**src/rtl/alu32_rr_arbiter.sv**
```systemverilog
// One alu32 shared by NUM_REQ requesters: round-robin grant, one issue per cycle,
// single registered response slot with downstream backpressure.

module alu32 (
  input  logic [31:0] a,
  input  logic [31:0] b,
  input  logic [3:0]  op,
  output logic [31:0] result,
  output logic        zero,
  output logic        cout,
  output logic        err
);
  logic [32:0] add_w;
  logic [32:0] sub_w;

  always_comb begin
    add_w  = {1'b0, a} + {1'b0, b};
    sub_w  = {1'b0, a} + {1'b0, ~b} + 33'd1;
    result = '0;
    cout   = 1'b0;
    err    = 1'b0;
    case (op)
      4'b0000: result = a & b;
      4'b0001: result = a | b;
      4'b0010: begin result = add_w[31:0]; cout = add_w[32]; end
      4'b0110: begin result = sub_w[31:0]; cout = sub_w[32]; end
      // SLT reports the carry of the underlying subtraction
      4'b0111: begin result = {31'd0, $signed(a) < $signed(b)}; cout = sub_w[32]; end
      4'b1100: result = ~(a | b);
      default: err = 1'b1;
    endcase
    zero = (result == 32'd0);
  end
endmodule

// Per-requester grant: this lane wins if it is valid and no valid lane sits
// closer to ptr in the circular scan order.
module alu32_rr_lane #(
  parameter int NUM_REQ = 2,
  parameter int ID_W    = 1,
  parameter int IDX     = 0
) (
  input  logic [NUM_REQ-1:0] valid,
  input  logic [ID_W-1:0]    ptr,
  input  logic               can_issue,
  output logic               grant
);
  int   my_d;
  int   d;
  logic blocked;

  always_comb begin
    my_d    = IDX - int'(ptr);
    if (my_d < 0) my_d = my_d + NUM_REQ;
    d       = 0;
    blocked = 1'b0;
    for (int j = 0; j < NUM_REQ; j++) begin
      d = j - int'(ptr);
      if (d < 0) d = d + NUM_REQ;
      if (valid[j] && (d < my_d)) blocked = 1'b1;
    end
    grant = can_issue && valid[IDX] && !blocked;
  end
endmodule

module alu32_rr_arbiter #(
  parameter int NUM_REQ = 2,
  parameter int ID_W    = 1
) (
  input  logic                      clk,
  input  logic                      rst,
  input  logic [NUM_REQ-1:0]        req_valid,
  output logic [NUM_REQ-1:0]        req_ready,
  input  logic [NUM_REQ-1:0][31:0]  req_a,
  input  logic [NUM_REQ-1:0][31:0]  req_b,
  input  logic [NUM_REQ-1:0][3:0]   req_op,
  output logic                      rsp_valid,
  input  logic                      rsp_ready,
  output logic [ID_W-1:0]           rsp_id,
  output logic [31:0]               rsp_result,
  output logic                      rsp_zero,
  output logic                      rsp_cout,
  output logic                      rsp_err
);
  typedef enum logic {EMPTY = 1'b0, FULL = 1'b1} slot_e;

  typedef struct packed {
    logic [ID_W-1:0] id;
    logic [31:0]     result;
    logic            zero;
    logic            cout;
    logic            err;
  } rsp_t;

  slot_e            state_q, state_d;
  logic [ID_W-1:0]  ptr_q, ptr_d;
  rsp_t             rsp_q, rsp_d;

  logic [NUM_REQ-1:0] grant;
  logic               can_issue;
  logic               any_grant;
  logic [ID_W-1:0]    g_idx;
  logic [31:0]        alu_a, alu_b, alu_res;
  logic [3:0]         alu_op;
  logic               alu_zero, alu_cout, alu_err;

  // Reset blocks grants so nothing handshakes while state is being cleared
  assign can_issue = !rst && ((state_q == EMPTY) || rsp_ready);

  for (genvar i = 0; i < NUM_REQ; i++) begin : g_lane
    alu32_rr_lane #(.NUM_REQ(NUM_REQ), .ID_W(ID_W), .IDX(i)) u_lane (
      .valid     (req_valid),
      .ptr       (ptr_q),
      .can_issue (can_issue),
      .grant     (grant[i])
    );
  end

  assign req_ready = grant;
  assign any_grant = |grant;

  always_comb begin
    g_idx = '0;
    for (int i = 0; i < NUM_REQ; i++)
      if (grant[i]) g_idx = ID_W'(i);
  end

  assign alu_a  = req_a[g_idx];
  assign alu_b  = req_b[g_idx];
  assign alu_op = req_op[g_idx];

  alu32 u_alu (
    .a      (alu_a),
    .b      (alu_b),
    .op     (alu_op),
    .result (alu_res),
    .zero   (alu_zero),
    .cout   (alu_cout),
    .err    (alu_err)
  );

  always_comb begin
    state_d = state_q;
    ptr_d   = ptr_q;
    rsp_d   = rsp_q;
    case (state_q)
      EMPTY: if (any_grant) state_d = FULL;
      FULL:  if (!any_grant && rsp_ready) state_d = EMPTY;
      default: state_d = EMPTY;
    endcase
    if (any_grant) begin
      rsp_d.id     = g_idx;
      rsp_d.result = alu_res;
      rsp_d.zero   = alu_zero;
      rsp_d.cout   = alu_cout;
      rsp_d.err    = alu_err;
      ptr_d        = (int'(g_idx) == NUM_REQ - 1) ? '0 : g_idx + ID_W'(1);
    end
  end

  always_ff @(posedge clk) begin
    if (rst) begin
      state_q <= EMPTY;
      ptr_q   <= '0;
      rsp_q   <= '0;
    end else begin
      state_q <= state_d;
      ptr_q   <= ptr_d;
      rsp_q   <= rsp_d;
    end
  end

  assign rsp_valid  = (state_q == FULL);
  assign rsp_id     = rsp_q.id;
  assign rsp_result = rsp_q.result;
  assign rsp_zero   = rsp_q.zero;
  assign rsp_cout   = rsp_q.cout;
  assign rsp_err    = rsp_q.err;
endmodule

```
**config.mk**
```make
export PLATFORM = asap7
export DESIGN_NAME = alu32_rr_arbiter
export DESIGN_NICKNAME = d
export VERILOG_FILES = /design/src/rtl/alu32_rr_arbiter.sv
export SDC_FILE = /design/constraint.sdc
export NUM_CORES = 1
export LEC_CHECK = 0
export ABC_AREA = 0
export BUFFER_PORTS_ARGS = -buffer_cell BUFx2_ASAP7_75t_R
export CAP_MARGIN = 20
export CELL_PAD_IN_SITES_DETAIL_PLACEMENT = 0
export CELL_PAD_IN_SITES_GLOBAL_PLACEMENT = 1
export CORE_MARGIN = 1
export CORE_UTILIZATION = 49
export CORNER = TC
export DETAILED_ROUTE_END_ITERATION = 10
export GPL_ROUTABILITY_DRIVEN = 0
export PLACE_DENSITY = 0.95
export RECOVER_POWER = 100
export SLEW_MARGIN = 20
export SYNTH_ARGS = -nofsm -noshare
export SYNTH_HDL_FRONTEND = slang
export SYNTH_SLANG_ARGS = --single-unit
```
**constraint.sdc**
```tcl
# times in ps, capacitances in fF
create_clock -name clk -period 1660 [get_ports clk]
set_input_delay 83 -clock clk [delete_from_list [all_inputs] [get_ports clk]]
set_output_delay 83 -clock clk [all_outputs]
set_load 10 [all_outputs]
```
==> results of run 1 <==
==> cell type report <==
class,count,area (µm²),area share [%]
multi-input combinational,1189,132,78.0
timing repair buffer,195,16.0,9.49
sequential,38,11.1,6.57
inverter,123,5.39,3.20
tap,130,3.79,2.25
clock buffer,6,0.627,0.372
clock inverter,2,0.146,0.0865
==> per-layer routing <==
metal / GRT usage [%] / wire [µm]
M2: 32.9 / 1620
M3: 24.9 / 2020
M4: 3.82 / 708
M5: 2.23 / 130
M6: 0 / 0
M7: 0 / 0
==> cells in the final DEF, fill, tap and decap left out, types with 41 or more instances in the layout <==
cell type  Yosys  final
XNOR2x2       69     69
AOI21x1       51     51
AND3x1        68     68
OA211x2       59     59
AND2x2       126    126
OR3x1         62     62
MAJx2         65     65
AO221x1       41     41
NAND2x1       78     79
AO21x1       167    167
AND5x1        75     75
NOR2x1        53     53
INVx1        121    122
BUFx2         85    184
==> state kept, by name, indices dropped and copies added, names as in the netlist <==
signal	flops
ptr_q	1
rsp_err	1
rsp_result	32
rsp_id	1
rsp_valid	1
rsp_cout	1
rsp_zero	1
==> power by group <==
part           total [W]  switching, W  internal, W  leakage, nW
clock          0.0000166    0.00000958   0.00000705        0.887
combinational   0.000156     0.0000854    0.0000705          127
sequential     0.0000321    0.00000137    0.0000307         8.55
==> cell families (layout without fill, tap and decap cells) <==
| kind of cell | count (synthesis) | after routing | share of synthesized area, % |
|---|---|---|---|
| buffers and inverters | 223 | 326 | 8.47 |
| adders and majority gates | 67 | 67 | 5.73 |
| xor gates and xnor gates | 100 | 100 | 10.3 |
| and+or+nand+nor | 566 | 566 | 34.4 |
| AOI/OAI and AO/OA | 456 | 456 | 34.0 |
| DFF | 38 | 38 | 7.11 |
==> worst min path at each step <==
stage / startpoint / endpoint / slack (ps) / cells after the start
after global placement: rsp_result[21] / rsp_result[21] / 60 / 1
after floorplan: rsp_result[19] / rsp_result[19] / 56 / 1
after CTS: rsp_result[21] / rsp_result[21] / 60 / 1
final: rsp_result[21] / rsp_result[21] / 60 / 1
after detailed placement: rsp_result[21] / rsp_result[21] / 59 / 1
after global routing: rsp_result[21] / rsp_result[21] / 60 / 1
==> worst max-delay path, stage by stage <==
cell,delay (ps)
BUFx2,13
BUFx2,101
INVx1,78
OR4x2,62
INVx1,171
BUFx2,122
OAI21x1,101
NAND2x1,108
AOI21x1,23
OR4x1,43
AOI21x1,18
AND4x1,32
AND5x1,42
AND5x1,44
AND4x1,32
AND4x1,31
AND3x1,25
AO32x2,27
==> metrics by stage <==
stage	area, µm²	instances
6_report	169	1683
5_1_grt	169	1683
4_1_cts	167	1677
3_5_place_dp	166	1669
3_3_place_gp	166	1669
2_1_floorplan	156	1450
==> metrics.md, run 1 <==
| Metric | Value |
|---|---|
| Most frequent cell after synthesis | `AO21x1` |
| Nets | `1,695` |
| Routed len/inst | `2.66 µm` |
| GRT Overall Usage | `13.2%` |
| Die area | `394 µm²` |
| Number of hold buffers added after CTS | `0` |
| Critical path capture point type | `flop` |
| Setup tns final | `0 ps` |
| Die height | `19.8 µm` |
| Slew @ Worst Pin | `406 ps` |
| Worst R2R Setup Slack | `659 ps` |
| CP startpoint | `req_valid[1]` |
| Root Driver | `BUFx4` |
| Failing checks | `max-slew violations` |
| Critical path arrival | `1188 ps` |
| Max clock buf depth | `2` |
| Status | `finished, violations left` |
| DRC Markers | `0` |
| Port Buffers | `179` |
| DR iter-0 viols | `417` |
| Core area | `312 µm²` |
| Reg2reg end | `rsp_zero` |
| Hold slack | `59.8 ps` |
| RSZ-0062 raised after global routing | `no` |
| Worst-path maximum fanout | `72` |
| Post-Syn Area | `156 µm²` |
| VDD IR max | `0.000443 V` |
| Ratio of cells with drive above 1 in the final layout | `41.9%` |
| Htree depth | `2` |
| Worst-path clk slew | `23 ps` |
| CP Capture Point | `rsp_zero` |
| Ports | `180` |
| PD cells | `1210 nW/µm²` |
| Worst setup margin | `516 ps` |
| CTS Sinks | `38` |
| Req. time, crit path | `1704 ps` |
| Post-synth ARST share | `0%` |
| Synth cell types | `45` |
| Detailed Routing Iterations Pass 1 | `4` |
| Syn nets | `1,593` |
| Critical Path Source Type | `primary input` |
| Setup violators final | `0` |
| Fin crit share | `68.9%` |
| Worst min path class | `flop to flop` |
| Yosys top cell by area | `AO21x1` |
| Synth area leaders | `AO21x1, DFFHQNx1, XNOR2x2` |
| Fillcell total | `1,712` |
| Top cell type's share of synthesized area | `9.37%` |
| Setup WS pre-CTS | `734 ps` |
| Most frequent cells after synthesis | `AO21x1, AND2x2, INVx1, BUFx2, NAND2x1` |
| Max-slew violation count | `54` |
| Number of max-cap violations | `0` |
| LEAKAGE | `137 nW` |
| Setup repair bufs after CTS | `0` |
| Routed vias/inst | `8.98` |
| CTS tree | `done` |
| Vias in the first global route | `13,000` |
| Synthesized instance count | `1,450` |
| Post-CTS resize count | `0` |
| Final Skew | `2.91 ps` |
| Total wire length | `4480 µm` |
| Average size of a mapped cell | `0.108 µm²` |
| Final number of hold-violating endpoints | `0` |
| Slew Limit Headroom | `-27.0%` |
| Pin count of the biggest net entering global routing | `194` |
| Initial core utilization | `50.0%` |
| YS warnings | `1` |
| Ys flop type | `DFFHQNx1` |
| Crit Path Category | `primary input to flop` |
| Layout Utilization | `54.1%` |
| Total congestion overflow | `0` |
| Routed Antenna Nets | `0` |
| First-pass GRT wire length | `6750 µm` |
| Via count | `15,100` |
| Seq/Total Area, Yosys | `7.11%` |
| CTS Buf Count | `5` |
| Skew-Pair Late Insertion Delay | `56 ps` |
| Antenna cells | `0` |
| Worst Reg-to-Reg Cells | `16` |
| FMAX | `874 MHz` |
| Die Span X | `19.8 µm` |
| Worst r2r src | `ptr_q` |
| Placed wire-length estimate | `3540 µm` |
| Overall Power | `0.000205 W` |
| Number of cell rows | `65` |
| Tmin final | `1144 ps` |
| Synth-to-Final Area Change | `8.14%` |
| Yosys reg bits | `38` |
Power figures use the tool's default switching activity.
==> run 2, diff against run 1 <==
--- a/config.mk
+++ b/config.mk
@@ -11,11 +11,11 @@
 export CELL_PAD_IN_SITES_DETAIL_PLACEMENT = 0
 export CELL_PAD_IN_SITES_GLOBAL_PLACEMENT = 1
 export CORE_MARGIN = 1
-export CORE_UTILIZATION = 49
+export CORE_UTILIZATION = 41
 export CORNER = TC
 export DETAILED_ROUTE_END_ITERATION = 10
 export GPL_ROUTABILITY_DRIVEN = 0
-export PLACE_DENSITY = 0.95
+export PLACE_DENSITY = 0.89
 export RECOVER_POWER = 100
 export SLEW_MARGIN = 20
 export SYNTH_ARGS = -nofsm -noshare
==> constraint.sdc (replaced) <==
# times in ps, capacitances in fF
create_clock -name clk -period 970 [get_ports clk]
set_input_delay 48.5 -clock clk [delete_from_list [all_inputs] [get_ports clk]]
set_output_delay 48.5 -clock clk [all_outputs]
set_load 10 [all_outputs]
==> metrics.md, run 2 (synthesized netlist as in run 1, its figures left out) <==
| Metric | Value |
|---|---|
| Status | `finished, violations left` |
| Failing checks | `max-slew violations` |
| M2 wire length | `1740 µm` |
| Nets | `1,693` |
| FMAX | `1140 MHz` |
| Ports | `180` |
| Critical Path Source Type | `flop` |
| Routed M4 length | `725 µm` |
| Final instance area | `168 µm²` |
| WL M3 | `2120 µm` |
| Final number of hold-violating endpoints | `0` |
| Number of hold buffers added after CTS | `0` |
| GRT Overall Usage | `11.7%` |
| Slew Limit Headroom | `-15.7%` |
| Total congestion overflow | `0` |
| Most frequent cells in the layout | `BUFx2, AO21x1, AND2x2` |
| Total wire length | `4700 µm` |
| Max-slew violation count | `90` |
| Crit Path Category | `flop to flop` |
| Synth-to-Final Area Change | `7.74%` |
| CTS Buf Count | `5` |
| Post-CTS resize count | `0` |
| CTS Sinks | `38` |
| Max clock buf depth | `2` |
| Routed len/inst | `2.78 µm` |
| Fillcell total | `2,012` |
| Initial core utilization | `41.8%` |
| Port Buffers | `179` |
| Placed cell areas | `166 µm²` |
| Fin crit share | `90.4%` |
| Tmin final | `876 ps` |
| Worst-path clk slew | `24 ps` |
| DR iter-0 viols | `444` |
| Worst-path maximum fanout | `104` |
| RSZ-0062 raised after global routing | `no` |
| LEAKAGE | `135 nW` |
| Setup repair bufs after CTS | `0` |
| Commonest non-fill, non-tap cell in the layout | `BUFx2` |
| Req. time, crit path | `1016 ps` |
| Core area | `373 µm²` |
| Routed Antenna Nets | `0` |
| PD cells | `2070 nW/µm²` |
| Pin count of the biggest net entering global routing | `193` |
| CTS tree | `done` |
| First-pass GRT wire length | `6980 µm` |
| Final Skew | `2.61 ps` |
| Routed vias/inst | `8.78` |
| Number of cell rows | `71` |
| Die height | `21.5 µm` |
| Via count | `14,900` |
| Worst min path class | `primary input to flop` |
| Skew-Pair Late Insertion Delay | `56 ps` |
| Placed wire-length estimate | `3760 µm` |
| Critical path capture point type | `flop` |
| Die Span X | `21.5 µm` |
| Sequential cell area | `11.1 µm²` |
| Ratio of cells with drive above 1 in the final layout | `42.0%` |
| Htree depth | `2` |
| DRC Markers | `0` |
| Detailed Routing Iterations Pass 1 | `4` |
| Vias in the first global route | `13,000` |
| Root Driver | `BUFx4` |
| Die area | `462 µm²` |
| Critical path arrival | `922 ps` |
| Slew @ Worst Pin | `370 ps` |
| Setup tns final | `0 ps` |
| Setup violators final | `0` |
| Antenna cells | `0` |
| Max FFs per register | `32` |
| VDD IR max | `0.000810 V` |
| Multi-input logic area | `132 µm²` |
| Number of max-cap violations | `0` |
run 2: final cells by class:
cell class / instances / share of cell area, %
clock buffers: 5 / 0.304
clock inverters: 3 / 0.148
inverters: 123 / 3.25
multi-input cells: 1189 / 78.3
flip-flops and latches: 38 / 6.60
well taps: 142 / 2.46
repair buffers: 193 / 8.92
run 2: power breakdown:
group / switching [W] / internal, W / total (W)
clock network: 0.0000170 / 0.0000109 / 0.0000279
registers: 0.00000237 / 0.0000525 / 0.0000549
logic: 0.000146 / 0.000120 / 0.000265
total: 0.000165 / 0.000183 / 0.000348
run 2: stage by stage:
| step | util, % | total power [W] | hold WS [ps] | instances | worst slack, ps |
|---|---|---|---|---|---|
| global placement | 44.6 | 0.000316 | 59.3 | 1680 | 213 |
| detailed placement | 44.6 | 0.000318 | 59.2 | 1680 | 203 |
| CTS | 44.8 | 0.000344 | 27.0 | 1688 | 206 |
| floorplan | - | 0.000275 | 56.4 | 1450 | 201 |
| finish | 45.1 | 0.000348 | 28.5 | 1693 | 93.6 |
| global route | 45.1 | 0.000359 | 27.8 | 1693 | 95.3 |
run 2: worst paths after layout:
check                  from             end  slack, ps  depth (start not counted)
max               rsp_valid        rsp_zero         94                         16
min reg2reg  rsp_result[27]  rsp_result[27]         60                          1
min                     rst   rsp_result[1]         29                          2
max reg2reg       rsp_valid        rsp_zero         94                         16
run 2: metal layers:
layer	share of wire (%)	track usage [%]	vias up
M3	45	22.4	1215
M1	-	-	5589
M4	15	4.36	120
M2	37	28.3	7947
M5	2.4	1.59	0
M6	0	0	0
M7	0	0	-
run 2: critical path, cell delays in order (launching register included):
cell and delay [ps]:
DFFHQNx1 62, NOR2x1 37, OR4x2 60, BUFx2 118, BUFx24 86, OA211x2 90, OA211x2 38, OA21x2 27
AOI211x1 14, OA21x2 24, OA211x2 29, AND5x1 41, AND5x1 43, AND4x1 32, AND4x1 30, AND3x1 24
AO32x2 27
==> run 3, diff against run 2 <==
--- a/config.mk
+++ b/config.mk
@@ -11,11 +11,11 @@
 export CELL_PAD_IN_SITES_DETAIL_PLACEMENT = 0
 export CELL_PAD_IN_SITES_GLOBAL_PLACEMENT = 1
 export CORE_MARGIN = 1
-export CORE_UTILIZATION = 41
+export CORE_UTILIZATION = 49
 export CORNER = TC
 export DETAILED_ROUTE_END_ITERATION = 10
 export GPL_ROUTABILITY_DRIVEN = 0
-export PLACE_DENSITY = 0.89
+export PLACE_DENSITY = 0.95
 export RECOVER_POWER = 100
 export SLEW_MARGIN = 20
 export SYNTH_ARGS = -nofsm -noshare
==> constraint.sdc (replaced) <==
# times in ps, capacitances in fF
create_clock -name clk -period 1100 [get_ports clk]
set_input_delay 55 -clock clk [delete_from_list [all_inputs] [get_ports clk]]
set_output_delay 55 -clock clk [all_outputs]
set_load 10 [all_outputs]
==> metrics.md, run 3 (synthesized netlist as in run 1, its figures left out) <==
| Metric | Value |
|---|---|
| Slew Limit Headroom | `-26.8%` |
| Skew-Pair Late Insertion Delay | `56 ps` |
| Total congestion overflow | `0` |
| DRC Markers | `0` |
| CTS Sinks | `38` |
| GRT Overall Usage | `13.0%` |
| Crit Path Category | `flop to flop` |
| Post-CTS resize count | `0` |
| Slowest CP cell | `INVx1` |
| Req. time, crit path | `1144 ps` |
| Core area | `312 µm²` |
| CP Buf/Inv Count | `2` |
| Port Buffers | `179` |
| Synth-to-Final Area Change | `7.09%` |
| DR iter-0 viols | `494` |
| Layout Utilization | `53.6%` |
| Fin crit share | `83.1%` |
| Worst r2r src | `rsp_valid` |
| RSZ-0062 raised after global routing | `no` |
| Max clock buf depth | `2` |
| Tmin final | `914 ps` |
| FMAX | `1090 MHz` |
| Via count | `15,000` |
| Placed cell areas | `166 µm²` |
| Max-slew violation count | `152` |
| Worst Reg-to-Reg Cells | `16` |
| Number of hold buffers added after CTS | `0` |
| Detailed Routing Iterations Pass 1 | `4` |
| Setup violators final | `0` |
| Htree depth | `2` |
| Hold path endpoint | `rsp_result[19]` |
| Max FFs per register | `32` |
| Status | `finished, violations left` |
| Final number of hold-violating endpoints | `0` |
| Failing checks | `max-slew violations` |
| Most frequent cells in the layout | `BUFx2, AO21x1, AND2x2` |
| Largest delay share family, worst path | `simple AND/OR/NAND/NOR gates` |
| Die height | `19.8 µm` |
| First-pass GRT wire length | `6660 µm` |
| Fillcell total | `1,776` |
| Worst R2R Setup Slack | `186 ps` |
| Root Driver | `BUFx4` |
| Hold_sp | `rst` |
| LEAKAGE | `133 nW` |
| Total wire length | `4420 µm` |
| Ratio of cells with drive above 1 in the final layout | `41.8%` |
| Vias in the first global route | `12,700` |
| Routed Antenna Nets | `0` |
| Number of max-cap violations | `0` |
| Nets | `1,690` |
| Reg2reg end | `rsp_zero` |
| Final instance area | `167 µm²` |
| Slowest stage delay, CP | `166 ps` |
| Setup tns final | `0 ps` |
| Initial core utilization | `50.0%` |
| Die Span X | `19.8 µm` |
| CTS Buf Count | `5` |
| CTS tree | `done` |
| Setup repair bufs after CTS | `0` |
| Worst min path class | `primary input to flop` |
| Pin count of the biggest net entering global routing | `194` |
| Hold Crit Depth | `2` |
| Die area | `394 µm²` |
| Routed len/inst | `2.63 µm` |
| Routed vias/inst | `8.93` |
| Worst-path clk slew | `23 ps` |
| Critical Path Source Type | `flop` |
| PD cells | `1830 nW/µm²` |
| Critical path capture point type | `flop` |
| Number of cell rows | `65` |
| Worst-path maximum fanout | `55` |
| Ports | `180` |
| Slew @ Worst Pin | `406 ps` |
| Commonest non-fill, non-tap cell in the layout | `BUFx2` |
| Antenna cells | `0` |
| CP Cell Sequence | `NOR2x1 > OR4x2 > INVx1 > BUFx2 > AOI211x1 > OR4x1 > AO211x2 > AND2x2 > AOI21x1 > OA211x2 > AND5x1 > AND5x1 > AND4x1 > AND4x1 > AND3x1 > AO32x2` |
| Placed wire-length estimate | `3510 µm` |
| VDD IR max | `0.000839 V` |
| Critical path arrival | `958 ps` |
| Final Skew | `3.45 ps` |
-- run 3: cell type report --
class	count	area [µm²]	area share (%)
Multi-Input combinational cell	1189	132	78.8
Timing Repair Buffer	190	14.3	8.58
Sequential cell	38	11.1	6.64
Inverter	123	5.42	3.25
Tap cell	130	3.79	2.27
Clock buffer	6	0.627	0.375
Clock inverter	2	0.146	0.0873
-- run 3: through the flow --
stage,hold slack [ps],power (W),cells,setup WS (ps)
2_1_floorplan,56.4,0.000243,1450,331
3_3_place_gp,60.5,0.000278,1669,306
3_5_place_dp,60.1,0.000280,1669,290
4_1_cts,35.9,0.000303,1677,307
5_1_grt,35.4,0.000315,1678,166
6_report,36.2,0.000306,1678,186
-- run 3: worst max path at each step --
stage,startpoint,to,depth (start not counted)
2_1_floorplan,ptr_q,rsp_zero,22
3_5_place_dp,rst,rsp_zero,20
4_1_cts,ptr_q,rsp_zero,20
6_report,rsp_valid,rsp_zero,16
3_3_place_gp,rst,rsp_zero,20
5_1_grt,rsp_valid,rsp_zero,16
-- run 3: power by group --
part	total, W	leakage (nW)	internal (W)	switching (W)
Clock	0.0000245	0.887	0.0000106	0.0000139
Combinational	0.000233	123	0.000105	0.000128
Sequential	0.0000484	8.55	0.0000463	0.00000207
Total	0.000306	133	0.000162	0.000144
-- run 3: layer usage --
layer	share of wire, %	vias to the layer above	routed length [µm]	GRT usage [%]
M4	16	125	722	4.18
M3	45	1337	1980	24.4
M6	0.091	2	4	0.129
M7	0.023	-	1	0.0433
M5	2.4	2	106	1.88
M2	36	7928	1600	32.5
M1	-	5583	-	-
